--- src/rtl/dmem_port_arbiter_if.sv ---
// Bus bundle between the two requesters, the data-memory arbiter and data_mem.
// master: requester/memory side (drives requests and memory read data).
// slave : arbiter side (drives grants, read return and memory strobes).
interface dmem_port_arbiter_if #(
  parameter int ADDR_W = 16,
  parameter int DATA_W = 16
);
  logic              req0;
  logic              req1;
  logic              we0;
  logic              we1;
  logic [ADDR_W-1:0] addr0;
  logic [ADDR_W-1:0] addr1;
  logic [DATA_W-1:0] wdata0;
  logic [DATA_W-1:0] wdata1;
  logic              gnt0;
  logic              gnt1;
  logic              rvalid0;
  logic              rvalid1;
  logic [DATA_W-1:0] rdata;
  logic              mem_en;
  logic              mem_we;
  logic [ADDR_W-1:0] mem_addr;
  logic [DATA_W-1:0] mem_wdata;
  logic [DATA_W-1:0] mem_rdata;

  modport master (
    output req0, req1, we0, we1, addr0, addr1, wdata0, wdata1, mem_rdata,
    input  gnt0, gnt1, rvalid0, rvalid1, rdata, mem_en, mem_we, mem_addr, mem_wdata
  );

  modport slave (
    input  req0, req1, we0, we1, addr0, addr1, wdata0, wdata1, mem_rdata,
    output gnt0, gnt1, rvalid0, rvalid1, rdata, mem_en, mem_we, mem_addr, mem_wdata
  );
endinterface

--- src/rtl/dmem_port_arbiter.sv ---
// Data-memory port arbiter: CPU MEM stage (port 0) and debug/loader (port 1)
// share one synchronous single-port data_mem. Grants are combinational (zero-cycle
// accept), read data returns one cycle after the grant, tagged with the port.
// Port 0 has fixed priority; port 1 wins once after STARVE_LIMIT lost cycles.
// Optional build macro DMEM_STATS_EN adds saturating grant/conflict counters.
module dmem_port_arbiter #(
  parameter int ADDR_W       = 16,
  parameter int DATA_W       = 16,
  parameter int STARVE_LIMIT = 4,
  parameter int STAT_W       = 16
) (
  input  logic                clk,
  input  logic                sys_rst,
  dmem_port_arbiter_if.slave  bus
`ifdef DMEM_STATS_EN
  ,
  output logic [STAT_W-1:0]   stat_gnt0,
  output logic [STAT_W-1:0]   stat_gnt1,
  output logic [STAT_W-1:0]   stat_conf
`endif
);

  localparam int              CNT_W = 4;
  localparam logic [CNT_W-1:0] LIMIT = CNT_W'(STARVE_LIMIT);

  if (STARVE_LIMIT < 1 || STARVE_LIMIT > 15 || STAT_W < 1) begin : g_bad_param
    $error("dmem_port_arbiter: STARVE_LIMIT must be 1..15 and STAT_W >= 1");
  end

  logic [CNT_W-1:0]  starve_cnt_q, starve_cnt_d;
  logic              rd_pend_q, rd_pend_d;
  logic              rd_port_q, rd_port_d;
  logic [DATA_W-1:0] rdata_q, rdata_d;

  logic              gnt_any;
  logic              sel1;
  logic              we_sel;
  logic              rvalid_any;

  // Grant selection and memory strobes; everything is forced idle while in reset.
  always_comb begin
    gnt_any = 1'b0;
    sel1    = 1'b0;
    if (sys_rst) begin
      if (bus.req0 && bus.req1) begin
        gnt_any = 1'b1;
        sel1    = (starve_cnt_q == LIMIT);
      end else if (bus.req0) begin
        gnt_any = 1'b1;
      end else if (bus.req1) begin
        gnt_any = 1'b1;
        sel1    = 1'b1;
      end
    end
    we_sel        = sel1 ? bus.we1 : bus.we0;
    bus.gnt0      = gnt_any && !sel1;
    bus.gnt1      = gnt_any && sel1;
    bus.mem_en    = gnt_any;
    bus.mem_we    = 1'b0;
    bus.mem_addr  = '0;
    bus.mem_wdata = '0;
    if (gnt_any) begin
      bus.mem_we    = we_sel;
      bus.mem_addr  = sel1 ? bus.addr1  : bus.addr0;
      bus.mem_wdata = sel1 ? bus.wdata1 : bus.wdata0;
    end
  end

  // Read return: tagged rvalid with mem_rdata pass-through, otherwise hold last data.
  // Reset masks the return so an in-flight read is squashed in the reset cycle itself.
  always_comb begin
    rvalid_any  = sys_rst && rd_pend_q;
    bus.rvalid0 = rvalid_any && !rd_port_q;
    bus.rvalid1 = rvalid_any && rd_port_q;
    bus.rdata   = '0;
    if (sys_rst) begin
      bus.rdata = rvalid_any ? bus.mem_rdata : rdata_q;
    end
  end

  // Next-state: starvation counter, pending-read tag and held read data.
  always_comb begin
    starve_cnt_d = starve_cnt_q;
    if (!bus.req1 || (gnt_any && sel1)) begin
      starve_cnt_d = '0;
    end else if (starve_cnt_q != LIMIT) begin
      starve_cnt_d = starve_cnt_q + CNT_W'(1);
    end
    rd_pend_d = gnt_any && !we_sel;
    rd_port_d = sel1;
    rdata_d   = rvalid_any ? bus.mem_rdata : rdata_q;
  end

  // State registers with synchronous active-low reset.
  always_ff @(posedge clk) begin
    if (!sys_rst) begin
      starve_cnt_q <= '0;
      rd_pend_q    <= 1'b0;
      rd_port_q    <= 1'b0;
      rdata_q      <= '0;
    end else begin
      starve_cnt_q <= starve_cnt_d;
      rd_pend_q    <= rd_pend_d;
      rd_port_q    <= rd_port_d;
      rdata_q      <= rdata_d;
    end
  end

`ifdef DMEM_STATS_EN
  logic [STAT_W-1:0] stat_gnt0_q, stat_gnt0_d;
  logic [STAT_W-1:0] stat_gnt1_q, stat_gnt1_d;
  logic [STAT_W-1:0] stat_conf_q, stat_conf_d;

  function automatic logic [STAT_W-1:0] sat_inc(input logic [STAT_W-1:0] v, input logic en);
    sat_inc = (en && (v != '1)) ? v + STAT_W'(1) : v;
  endfunction

  // Saturating statistics next-state.
  always_comb begin
    stat_gnt0_d = sat_inc(stat_gnt0_q, gnt_any && !sel1);
    stat_gnt1_d = sat_inc(stat_gnt1_q, gnt_any && sel1);
    stat_conf_d = sat_inc(stat_conf_q, bus.req0 && bus.req1);
  end

  // Statistics registers.
  always_ff @(posedge clk) begin
    if (!sys_rst) begin
      stat_gnt0_q <= '0;
      stat_gnt1_q <= '0;
      stat_conf_q <= '0;
    end else begin
      stat_gnt0_q <= stat_gnt0_d;
      stat_gnt1_q <= stat_gnt1_d;
      stat_conf_q <= stat_conf_d;
    end
  end

  assign stat_gnt0 = stat_gnt0_q;
  assign stat_gnt1 = stat_gnt1_q;
  assign stat_conf = stat_conf_q;
`endif

endmodule
--- src/flat_wrapper.sv ---
// flat-port wrapper written by rule: the top's interface ports become plain ports
module dmem_port_arbiter_flat 
#(
  parameter int ADDR_W       = 16,
  parameter int DATA_W       = 16,
  parameter int STARVE_LIMIT = 4,
  parameter int STAT_W       = 16
)
  (clk, sys_rst, bus_req0, bus_req1, bus_we0, bus_we1, bus_addr0, bus_addr1, bus_wdata0, bus_wdata1, bus_mem_rdata, bus_gnt0, bus_gnt1, bus_rvalid0, bus_rvalid1, bus_rdata, bus_mem_en, bus_mem_we, bus_mem_addr, bus_mem_wdata);
  dmem_port_arbiter_if #(.ADDR_W(ADDR_W), .DATA_W(DATA_W)) bus_i ();
  input  logic clk;
  input  logic sys_rst;
  input wire logic [$bits(bus_i.req0)-1:0] bus_req0;
  input wire logic [$bits(bus_i.req1)-1:0] bus_req1;
  input wire logic [$bits(bus_i.we0)-1:0] bus_we0;
  input wire logic [$bits(bus_i.we1)-1:0] bus_we1;
  input wire logic [$bits(bus_i.addr0)-1:0] bus_addr0;
  input wire logic [$bits(bus_i.addr1)-1:0] bus_addr1;
  input wire logic [$bits(bus_i.wdata0)-1:0] bus_wdata0;
  input wire logic [$bits(bus_i.wdata1)-1:0] bus_wdata1;
  input wire logic [$bits(bus_i.mem_rdata)-1:0] bus_mem_rdata;
  output wire logic [$bits(bus_i.gnt0)-1:0] bus_gnt0;
  output wire logic [$bits(bus_i.gnt1)-1:0] bus_gnt1;
  output wire logic [$bits(bus_i.rvalid0)-1:0] bus_rvalid0;
  output wire logic [$bits(bus_i.rvalid1)-1:0] bus_rvalid1;
  output wire logic [$bits(bus_i.rdata)-1:0] bus_rdata;
  output wire logic [$bits(bus_i.mem_en)-1:0] bus_mem_en;
  output wire logic [$bits(bus_i.mem_we)-1:0] bus_mem_we;
  output wire logic [$bits(bus_i.mem_addr)-1:0] bus_mem_addr;
  output wire logic [$bits(bus_i.mem_wdata)-1:0] bus_mem_wdata;
  assign bus_i.req0 = bus_req0;
  assign bus_i.req1 = bus_req1;
  assign bus_i.we0 = bus_we0;
  assign bus_i.we1 = bus_we1;
  assign bus_i.addr0 = bus_addr0;
  assign bus_i.addr1 = bus_addr1;
  assign bus_i.wdata0 = bus_wdata0;
  assign bus_i.wdata1 = bus_wdata1;
  assign bus_i.mem_rdata = bus_mem_rdata;
  assign bus_gnt0 = bus_i.gnt0;
  assign bus_gnt1 = bus_i.gnt1;
  assign bus_rvalid0 = bus_i.rvalid0;
  assign bus_rvalid1 = bus_i.rvalid1;
  assign bus_rdata = bus_i.rdata;
  assign bus_mem_en = bus_i.mem_en;
  assign bus_mem_we = bus_i.mem_we;
  assign bus_mem_addr = bus_i.mem_addr;
  assign bus_mem_wdata = bus_i.mem_wdata;
  dmem_port_arbiter #(.ADDR_W(ADDR_W), .DATA_W(DATA_W), .STARVE_LIMIT(STARVE_LIMIT), .STAT_W(STAT_W)) u_core (.clk(clk), .sys_rst(sys_rst), .bus(bus_i));
endmodule
--- config.mk ---
export PLATFORM = asap7
export DESIGN_NAME = dmem_port_arbiter_flat
export DESIGN_NICKNAME = d
export VERILOG_FILES = /design/src/rtl/dmem_port_arbiter_if.sv /design/src/rtl/dmem_port_arbiter.sv /design/src/flat_wrapper.sv
export SDC_FILE = /design/constraint.sdc
export NUM_CORES = 1
export LEC_CHECK = 0
export BUFFER_PORTS_ARGS = -buffer_cell BUFx2_ASAP7_75t_R
export CELL_PAD_IN_SITES_DETAIL_PLACEMENT = 0
export CELL_PAD_IN_SITES_GLOBAL_PLACEMENT = 2
export CORE_MARGIN = 0.5
export CORE_UTILIZATION = 29
export CORNER = BC
export DETAILED_ROUTE_END_ITERATION = 16
export PLACE_DENSITY = 0.94
export SLEW_MARGIN = 20
export SYNTH_ARGS = -nofsm -noshare
export SYNTH_HDL_FRONTEND = slang
export SYNTH_SLANG_ARGS = --single-unit
--- constraint.sdc ---
# times in ps, capacitances in fF
create_clock -name clk -period 370 [get_ports clk]
set_input_delay 74 -clock clk [delete_from_list [all_inputs] [get_ports clk]]
set_output_delay 74 -clock clk [all_outputs]
set_load 3 [all_outputs]
# Word level (Yosys, flattened, before mapping)
# Index checks and enable logic that the tools add are counted.
[totals] word_cells=36 output_inout_bits=54 regBits=22
[op_classes] addsub=1 bitwise_logic=1 n_eq_ne=2 reduce_logical=13 mux=15
[op_table] operator="$mux 16" n=6
[op_table] operator="$mux 1" n=9
[op_table] operator="$logic_and 1x1->1" n=7
[op_table] operator="$add 4x1->4 const B" n=1
[op_table] operator="$eq 4x3->1 const B" n=1
[op_table] operator="$logic_not 1->1" n=4
[op_table] operator="$ne 4x3->1 const B" n=1
[op_table] operator="$reduce_or 2->1" n=1
[op_table] operator="$logic_or 1x1->1" n=1
[op_table] operator="$not 1->1" n=1

# Depth between registers and ports, before layout
# Gate-level depths: netlist of run 1.
[depth] ltp_word=7 ltp_mapped=6 mapped_depth_nobuf=3

# Least setup slack after synthesis of run 1
# OpenSTA, ideal clock, no wires.
[synth_path] kind="input to output" startpoint="in sys_rst" endpoint="out bus_mem_addr[10]" arrival_ps=173.2 path_stages=6 setup_slack_ps=122.8 t_required_ps=296.0 path_buffers=3 path_cell_list="BUFx6f AND2x4 BUFx12f BUFx12f AND4x1 OR4x1"
[synth_between] elab_chain_len=3 word_cells_on_any_way=4 cone_classes="mux: 4"
[synth_rtl] element="start, declared" line="flat_wrapper.sv:12" text="input logic sys_rst;"
[synth_rtl] element="$mux 1" line="dmem_port_arbiter.sv:44" text="if (sys_rst) begin"
[synth_rtl] element="$mux 16" line="dmem_port_arbiter.sv:64" text="bus.mem_addr = sel1 ? bus.addr1 : bus.addr0;"
[synth_rtl] element="$mux 16 *" line="dmem_port_arbiter.sv:62" text="if (gnt_any) begin"
[synth_rtl] element="end, declared" line="flat_wrapper.sv:29" text="output wire logic [$bits(bus_i.mem_addr)-1:0] bus_mem_addr;"
# Mark *: on every way between the ends. The rest lies on a longest branch, timed or not.

# Worst setup path in the final report of run 1
[layout_path] startpoint="in sys_rst" endpoint="out bus_mem_we"
[layout_between] elab_chain_len=3 word_cells_on_any_way=4 cone_classes="mux: 4"
[layout_rtl] element="$mux 1" line="dmem_port_arbiter.sv:44"
[layout_rtl] element="$mux 1" line="dmem_port_arbiter.sv:55" text="we_sel = sel1 ? bus.we1 : bus.we0;"
[layout_rtl] element="$mux 1 *" line="dmem_port_arbiter.sv:62"
[layout_rtl] element="end, declared" line="flat_wrapper.sv:28" text="output wire logic [$bits(bus_i.mem_we)-1:0] bus_mem_we;"
# Marks and branches as above.

==> metrics.cfg, run 1 <==
[worst_setup_path]
crit_top_cell = BUFx2
cp-startpoint = sys_rst
cp_num_buf_inv = 2
crit_fanout = 68
crit_chain = BUFx2 -> AND2x4 -> OA211x2 -> OR4x1 -> BUFx2
endpoint_kind = primary output
critical-path-top-delay-family = compound AO/OA/AOI/OAI gates
critPathSlowestCell = OA211x2
worstSetupPathType = in2out
cp.required_ps = 296
cp_slowest_stage_delay_ps = 54
timing.rr.start = u_core.starve_cnt_q[0]$_SDFFE_PP0P_
arrival_ps = 250
cp-start-kind = input port

[global_routing]
grt_pass1_vias = 3560
track_usage_pct = 8.38
grt_first_pass_wirelength_microns = 1580
grt_max_degree = 69
grt_overflow_total = 0

[timing]
finClkSkew_ps = 2.05
layout_min_cycle_time_ps = 324
setup-violations-final = 0
final.period_utilization_pct = 87.7
finalHoldViolCount = 0
drv_slew = 0
worst_pin_slew_ps = 123
max_clock_freq_ghz = 3.08
slew_headroom_pct = 61.5
fin_setup_tns_ps = 0
grt_setup_unrepaired = false

[status]
status = finished, final reports clean

[final_layout]
layout.nets = 491
areaGrowthSynthToFinish_pct = 27.8
num_antenna_cells = 0
fillers = 609
multiInputGateArea_sq_um = 23.3
seq_area_sq_um = 6.42
final_area_sq_um = 43.5
layout-drive-gt1-share_pct = 52.7

[synth]
yosys_warnings = 1
syn_nets = 384
synthesis.area_sq_um = 34.0
syn_avg_cell_area_sq_um = 0.114
synth_cells = 298
ys_types = 22
ys_ff_latch = 22
seq_area_frac_synth_pct = 18.9

[clock_network]
tritoncts = done
cts.repair.resized = 0
cts_hold_buffers = 0
clock-root-buffer = BUFx4
h-tree-depth = 1
insertion_delay_ps = 39
clock_sink_count = 22
cts.clk_slew.worst_paths_ps = 17
cts_buffers = 3
cts_buffer_depth = 2
post-cts-setup-buffer-count = 0

[drt]
wl_m3_microns = 482
drtIter0Drc = 105
drcViolationCount = 0
route.m4.wl_microns = 112
wl_per_cell_microns = 2.11
postRouteAntennaNets = 0
wl_m2_microns = 386
routed_via_density = 7.68
wl_microns = 1020
drtPass1Iterations = 4
vias = 3702

[worst_hold_path]
min_from = u_core.rdata_q[15]$_DFF_P_
hold_class = reg2reg

[floorplanning]
ios = 140
die-height_microns = 11.8
initial_utilization_pct = 30.1
core_area_sq_um = 113
rows = 39
die_area_sq_um = 140
chipWidth_microns = 11.8

[place]
port_buffers = 139
place_congestion = 0.529
dp_hpwl_microns = 684
place_area_sq_um = 43.1

[pwr]
p_per_area_nw_per_um2 = 6450
ir_drop_uv = 3170
p_leak_nw = 30.3

[job]
maxCapViolCount = 0

metal layers:
layer | global-route usage (%) | vias up | part of all wire (%)
M1 | - | 1402 | -
M2 | 19.4 | 1926 | 38
M3 | 17.3 | 304 | 47
M4 | 2.24 | 70 | 11
M5 | 1.59 | 0 | 3.3
M6 | 0 | 0 | 0
M7 | 0 | - | 0
sequential cells by signal (all words and copies together) (netlist names):
signal	count
u_core.rd_pend_q	1
u_core.starve_cnt_q	4
u_core.rdata_q	16
u_core.rd_port_q	1
cell usage after synthesis (all sizes together):
| master | instances | area (sq um) |
|---|---|---|
| AND2 | 5 | 0.554 |
| AND3 | 40 | 3.62 |
| AND4 | 69 | 7.04 |
| BUF | 44 | 4.04 |
| DFFHQN | 22 | 6.42 |
| INV | 7 | 0.321 |
| NAND2 | 14 | 1.22 |
| NAND3 | 1 | 0.292 |
| NOR2 | 5 | 0.437 |
| OA21 | 6 | 0.612 |
| OA211 | 47 | 5.48 |
| OAI21 | 1 | 0.117 |
| OR3 | 1 | 0.0875 |
| OR4 | 34 | 3.47 |
| XOR2 | 2 | 0.321 |
report_power, final:
part	leakage, nW	switching, W	internal (W)
clock network	0.315	0.0000277	0.0000261
registers	3.58	0.00000298	0.0000971
logic	26.4	0.0000661	0.0000607
layout make-up:
cell class	count	area share [%]
Clock buffer	4	0.972
Sequential cell	22	14.8
Multi-Input combinational cell	225	53.5
Timing Repair Buffer	146	24.8
Inverter	7	0.738
Tap cell	78	5.23
worst reg2reg max path: stages, from the launching register on:
cell and delay (ps):
DFFHQNx1 59, NAND3x2 58, OA21x2 37, AND4x1 24
path summary, 6_finish.rpt:
| kind | slack, ps | to | cells after the start |
|---|---|---|---|
| worst max-delay path | 46 | bus_mem_we | 5 |
| worst min-delay path | 51 | u_core.rdata_q[15]$_DFF_P_ | 2 |
| worst max register to register | 185 | u_core.starve_cnt_q[2]$_SDFFE_PP0P_ | 3 |
| worst min register to register | 51 | u_core.rdata_q[15]$_DFF_P_ | 2 |
through the flow:
step	setup WS (ps)	util (%)	hold slack, ps	std cells	total power [W]
floorplan	123	-	49.9	298	0.000190
global placement	62.4	38.1	50.1	478	0.000229
detailed placement	63.0	38.1	50.5	478	0.000230
CTS	62.6	38.4	50.7	482	0.000281
global route	48.0	38.4	51.4	482	0.000289
finish	45.5	38.4	50.7	482	0.000281
layout by cell type (no fill, tap or decap), drive strengths merged:
cell type    n
AND3        40
AND4        69
DFFHQN      22
NAND3        1
AND2         5
OR3          1
OR4         34
NAND2       14
OAI21        1
XOR2         2
INV          7
OA211       47
OA21         6
NOR2         5
BUF        150
kinds of logic after synthesis:
kind of cell	synth area share [%]
compound gates	18.3
xor+xnor	0.943
buf+inv	12.8
flops	18.9
simple gates	49.1
Power figures use the tool's default switching activity.
==> inputs of run 2 (changes only) <==
--- a/config.mk
+++ b/config.mk
@@ -5,11 +5,12 @@
 export SDC_FILE = /design/constraint.sdc
 export NUM_CORES = 1
 export LEC_CHECK = 0
+export ABC_AREA = 1
 export BUFFER_PORTS_ARGS = -buffer_cell BUFx2_ASAP7_75t_R
 export CELL_PAD_IN_SITES_DETAIL_PLACEMENT = 0
 export CELL_PAD_IN_SITES_GLOBAL_PLACEMENT = 2
 export CORE_MARGIN = 0.5
-export CORE_UTILIZATION = 29
+export CORE_UTILIZATION = 28
 export CORNER = BC
 export DETAILED_ROUTE_END_ITERATION = 16
 export PLACE_DENSITY = 0.94
==> metrics.cfg, run 2 <==
[status]
status = finished, final reports clean

[pwr]
ir_drop_uv = 2500  ; -21%
power_w = 0.000249  ; -11%
p_per_area_nw_per_um2 = 6300  ; -2.3%
p_leak_nw = 21.5  ; -29%

[drt]
vias = 2527  ; -32%
wl_m2_microns = 254  ; -34%
drcViolationCount = 0  ; unchanged
postRouteAntennaNets = 0  ; unchanged
drtIter0Drc = 39  ; -63%
routed_via_density = 6.09  ; -21%
route.m4.wl_microns = 89  ; -21%
drtPass1Iterations = 2  ; -2
wl_per_cell_microns = 1.65  ; -22%
wl_m3_microns = 304  ; -37%
wl_microns = 684  ; -33%

[global_routing]
track_usage_pct = 6.89  ; -1.5 points
grt_max_degree = 40  ; -42%
grt_pass1_vias = 2571  ; -28%
grt_overflow_total = 0  ; unchanged
grt_first_pass_wirelength_microns = 1120  ; -29%

[synth]
synth_fa_ha_area_share_pct = 0  ; unchanged
syn_nets = 298  ; -22%
yosys_warnings = 1  ; unchanged
seq_area_frac_synth_pct = 22.7  ; +3.8 points
synth_flop_cell = DFFHQNx1
synth_most_common_cell = OAI21x1
synth_xor_area_share_pct = 0.567  ; -0.38 points
syn_avg_cell_area_sq_um = 0.133  ; +17%
yosys.area_share.simple_pct = 30.0  ; -19 points
synth_top_area_share_pct = 22.7  ; +2.0 points
synth_cells = 212  ; -29%
ys_types = 19  ; -14%
synth_top_area_cell = DFFHQNx1
ys_ff_latch = 22  ; unchanged
synth_compound_area_share_pct = 36.3  ; +18 points
ys_top_cells_by_count = OAI21x1, AOI21x1, NAND3x1
synthesis.area_sq_um = 28.3  ; -17%
synth_comb_area_leader = compound AO/OA/AOI/OAI gates
synth_area_leaders = DFFHQNx1, NAND3x1, OAI21x1, AOI21x1, OA211x2
async_reset_ff_share_pct = 0  ; unchanged

[worst_setup_path]
cp-start-kind = register
endpoint_kind = primary output
worstSetupPathType = reg2out
arrival_ps = 233  ; -17 ps
cp.required_ps = 296  ; about the same
crit_fanout = 11  ; -84%

[timing]
drv_slew = 0  ; unchanged
fin_setup_tns_ps = 0  ; unchanged
max_clock_freq_ghz = 3.26  ; +5.7%
final.period_utilization_pct = 83.0  ; -4.7 points
slew_headroom_pct = 67.0  ; +5.5 points
setup-violations-final = 0  ; unchanged
layout_min_cycle_time_ps = 307  ; -17.5 ps
worst_pin_slew_ps = 106  ; -17.7 ps
finalHoldViolCount = 0  ; unchanged
grt_setup_unrepaired = false
finClkSkew_ps = 2.70  ; +0.649 ps

[floorplanning]
chipWidth_microns = 11.0  ; -6.6%
die-height_microns = 11.0  ; -6.6%
rows = 37  ; -5.1%
die_area_sq_um = 122  ; -13%
initial_utilization_pct = 28.3  ; -1.7 points
core_area_sq_um = 99.8  ; -12%
ios = 140  ; unchanged

[clock_network]
clock_sink_count = 22  ; unchanged
insertion_delay_ps = 34  ; -5 ps
tritoncts = done
h-tree-depth = 1  ; unchanged
post-cts-setup-buffer-count = 0  ; unchanged
cts.repair.resized = 0  ; unchanged
cts.clk_slew.worst_paths_ps = 25  ; +8 ps
cts_buffers = 3  ; unchanged
clock-root-buffer = BUFx2
cts_hold_buffers = 0  ; unchanged
cts_buffer_depth = 2  ; unchanged

[final_layout]
largest_register_ffs = 16  ; unchanged
mostFrequentLayoutCells = BUFx2, OAI21x1, AOI21x1, NAND3x1, DFFHQNx1
layout-drive-gt1-share_pct = 51.3  ; -1.4 points
regMostFlops = u_core.rdata_q
multiInputGateArea_sq_um = 18.9  ; -19%
seq_area_sq_um = 6.42  ; unchanged
areaGrowthSynthToFinish_pct = 39.9
fillers = 531  ; -13%
layout.nets = 429  ; -13%
num_antenna_cells = 0  ; unchanged
final_common_cell = BUFx2
largestRegisters = u_core.rdata_q x16, u_core.starve_cnt_q x4

[place]
dp_hpwl_microns = 541  ; -21%
port_buffers = 139  ; unchanged
place_congestion = 0.540  ; +1.9%

[job]
maxCapViolCount = 0  ; unchanged

[worst_hold_path]
hold_class = reg2reg

## run 2: cell count changes after synthesis, moves of 20 or more
cell,delta
AND4x1,-68
NAND3x1,+34
AND3x1,-36
OR4x1,-34
OAI21x1,+36
BUFx2,-20
OA211x2,-31
AOI21x1,+35
## run 2: layer usage
metal | part of all wire, % | GRT usage, %
M2 | 37 | 14.8
M3 | 44 | 13.1
M4 | 13 | 3.95
M5 | 5.1 | 1.80
M6 | 0.15 | 0
M7 | 0 | 0
## run 2: cell type report
class                   instances  area share [%]
multi-input cells             156            47.8
repair buffers                151            28.9
flip-flops and latches         22            16.2
well taps                      74            5.46
inverters                       9            1.07
clock buffers                   3           0.553
## run 2: final timing paths
check,from,end,slack [ps],depth (start not counted)
hold / removal,u_core.starve_cnt_q[2]$_SDFFE_PP0P_,u_core.starve_cnt_q[2]$_SDFFE_PP0P_,52,2
setup / recovery,u_core.starve_cnt_q[2]$_SDFFE_PP0P_,bus_mem_addr[0],63,7
setup reg to reg,u_core.starve_cnt_q[2]$_SDFFE_PP0P_,u_core.rd_pend_q$_SDFF_PN0_,182,6
hold reg to reg,u_core.starve_cnt_q[2]$_SDFFE_PP0P_,u_core.starve_cnt_q[2]$_SDFFE_PP0P_,52,2
## run 2: per-stage QoR
stage	setup WS [ps]	hold WS (ps)	utilization, %	area [sq um]	cells
after floorplan	125	48.8	-	28.3	212
after global placement	67.0	50.6	39.4	39.3	412
after detailed placement	68.6	51.1	39.4	39.3	412
after CTS	61.0	52.0	39.6	39.5	415
after global routing	53.3	53.1	39.6	39.5	415
final	63.0	51.5	39.6	39.5	415
## run 2: cell families (layout without fill, tap and decap cells)
logic type / count (synthesis) / after routing
buffers and inverters: 34 / 163
AO/OA/AOI/OAI: 88 / 88
XOR/XNOR: 1 / 1
flip-flops: 22 / 22
AND/OR/NAND/NOR: 67 / 67
## run 2: critical path, stage by stage, from the launching register on
cell	delay (ps)
DFFHQNx1	48
INVx1	17
NAND2x1	9
OAI21x1	48
BUFx3	34
NAND3x1	10
AOI21x1	9
BUFx2	19
## run 2: power breakdown
group	internal [W]	switching (W)
registers	0.0000958	0.00000248
clock network	0.0000111	0.0000255
logic	0.0000490	0.0000654
total	0.000156	0.0000934
==> inputs of run 3 (changes only) <==
--- a/config.mk
+++ b/config.mk
@@ -10,10 +10,10 @@
 export CELL_PAD_IN_SITES_DETAIL_PLACEMENT = 0
 export CELL_PAD_IN_SITES_GLOBAL_PLACEMENT = 2
 export CORE_MARGIN = 0.5
-export CORE_UTILIZATION = 28
+export CORE_UTILIZATION = 26
 export CORNER = BC
 export DETAILED_ROUTE_END_ITERATION = 16
-export PLACE_DENSITY = 0.94
+export PLACE_DENSITY = 0.89
 export SLEW_MARGIN = 20
 export SYNTH_ARGS = -nofsm -noshare
 export SYNTH_HDL_FRONTEND = slang
==> constraint.sdc (replaced) <==
# times in ps, capacitances in fF
create_clock -name clk -period 300 [get_ports clk]
set_input_delay 60 -clock clk [delete_from_list [all_inputs] [get_ports clk]]
set_output_delay 60 -clock clk [all_outputs]
set_load 3 [all_outputs]
==> metrics.cfg, run 3 (synthesized netlist as in run 2, its figures left out) <==
[worst_setup_path]
cp-start-kind = register
crit_chain = NAND2x1 -> OAI21x1 -> BUFx3 -> NAND3x1 -> AOI21x1 -> BUFx2
critical-path-top-delay-family = flip-flops
critPathSlowestCell = DFFHQNx1
crit_fanout = 13  ; +2
cp.required_ps = 240  ; -56 ps
endpoint_kind = primary output
cp_num_buf_inv = 2  ; -1
arrival_ps = 224  ; -9 ps
worstSetupPathType = reg2out
cp_slowest_stage_delay_ps = 55  ; +7 ps

[final_layout]
layout-drive-gt1-share_pct = 51.6  ; +0.28 points
seq_area_sq_um = 6.42  ; unchanged
regMostFlops = u_core.rdata_q
multiInputGateArea_sq_um = 18.9  ; unchanged
areaGrowthSynthToFinish_pct = 41.3
largestRegisters = u_core.rdata_q x16, u_core.starve_cnt_q x4
final_cells = 419  ; +0.96%
final_common_cell = BUFx2
mostFrequentLayoutCells = BUFx2, OAI21x1, AOI21x1, NAND3x1, DFFHQNx1
largest_register_ffs = 16  ; unchanged
layout.nets = 430  ; +0.23%
num_antenna_cells = 0  ; unchanged
fillers = 524  ; -1.3%

[global_routing]
grt_first_pass_wirelength_microns = 1140  ; +1.7%
grt_pass1_vias = 2571  ; unchanged
m2_usage_pct = 14.0  ; -0.80 points
use_m4_pct = 3.46  ; -0.49 points
grt.busiest_layer = M2
grt_overflow_total = 0  ; unchanged
m3_usage_pct = 11.7  ; -1.4 points
track_usage_pct = 6.44  ; -0.45 points
grt_max_degree = 35  ; -13%

[place]
dp_hpwl_microns = 575  ; +6.3%
place_congestion = 0.565  ; +4.7%
dp.cells = 415  ; +0.73%
port_buffers = 139  ; unchanged
pre_cts_ws_ps = 46.0  ; -22.6 ps

[clock_network]
cts.clk_slew.worst_paths_ps = 30  ; +4 ps
clock_sink_count = 22  ; unchanged
cts_hold_buffers = 0  ; unchanged
post-cts-setup-buffer-count = 0  ; unchanged
clock-root-buffer = BUFx2
cts.repair.resized = 0  ; unchanged
cts_buffer_depth = 2  ; unchanged
h-tree-depth = 1  ; unchanged
insertion_delay_ps = 36  ; +2 ps
tritoncts = done
cts_buffers = 3  ; unchanged

[pwr]
p_per_area_nw_per_um2 = 7900  ; +25%
p_leak_nw = 21.9  ; +1.8%
power_w = 0.000315  ; +27%
ir_drop_uv = 3580  ; +43%

[worst_hold_path]
hold_class = in2reg

[timing]
layout_min_cycle_time_ps = 284
grt_setup_unrepaired = false
setup-violations-final = 0  ; unchanged
setup_ws_ps = 16.2  ; -46.8 ps
max_clock_freq_ghz = 3.52
slew_headroom_pct = 68.7  ; +1.7 points
holdWs_ps = 39.3  ; -12.3 ps
worst_pin_slew_ps = 100  ; -5.47 ps
drv_slew = 0  ; unchanged
finClkSkew_ps = 2.78  ; +0.0770 ps
final.period_utilization_pct = 94.6
finalHoldViolCount = 0  ; unchanged
fin_setup_tns_ps = 0  ; unchanged

[drt]
wl_microns = 697  ; +1.9%
drtPass1Iterations = 2  ; unchanged
routed_via_density = 6.01  ; -1.3%
vias = 2517  ; -0.40%
wl_per_cell_microns = 1.66  ; +0.93%
drcViolationCount = 0  ; unchanged
drtIter0Drc = 48  ; +23%
postRouteAntennaNets = 0  ; unchanged

[floorplanning]
die-height_microns = 11.4  ; +3.4%
ios = 140  ; unchanged
chipWidth_microns = 11.4  ; +3.4%
core_area_sq_um = 106  ; +6.6%
initial_utilization_pct = 26.6  ; -1.8 points
rows = 38  ; +2.7%
die_area_sq_um = 131  ; +7.0%

[status]
status = finished, final reports clean

[job]
maxCapViolCount = 0  ; unchanged

run 3: cell types whose count changed in the layout (fill, tap and decap cells not counted), sizes merged:
cell | previous run | this run
BUF | 154 | 155
INV | 9 | 10
run 3: per-layer routing:
metal	routed length [microns]	vias to the layer above
M1	-	1007
M2	258	1248
M3	297	196
M4	90	66
M5	50	0
M6	0	0
M7	0	-
run 3: power breakdown:
group / switching, W / internal (W)
Clock: 0.0000361 / 0.0000156
Sequential: 0.00000306 / 0.000118
Combinational: 0.0000807 / 0.0000616
run 3: worst min-delay path, stage by stage:
cell     delay (ps)
BUFx2            11
INVx1             6
OAI21x1           5
AOI21x1           6
run 3: area by class of cell:
cell class / instances / area share, %
repair buffers: 152 / 29.2
clock inverters: 1 / 0.183
multi-input cells: 156 / 47.4
inverters: 9 / 1.06
well taps: 76 / 5.55
flip-flops and latches: 22 / 16.1
clock buffers: 3 / 0.548
run 3: path summary, 6_finish.rpt:
check | start | end | slack, ps | cells after the start
max | u_core.starve_cnt_q[0]$_SDFFE_PP0P_ | bus_mem_wdata[11] | 16 | 6
min | bus_we0 | u_core.rd_pend_q$_SDFF_PN0_ | 39 | 4
max reg2reg | u_core.starve_cnt_q[0]$_SDFFE_PP0P_ | u_core.starve_cnt_q[1]$_SDFFE_PP0P_ | 142 | 5
min reg2reg | u_core.starve_cnt_q[2]$_SDFFE_PP0P_ | u_core.starve_cnt_q[2]$_SDFFE_PP0P_ | 51 | 2
run 3: per-stage QoR:
stage	instance area, sq um	utilization, %
2_1_floorplan	28.3	-
3_3_place_gp	39.6	37.3
3_5_place_dp	39.6	37.3
4_1_cts	39.9	37.5
5_1_grt	39.9	37.5
6_report	39.9	37.5
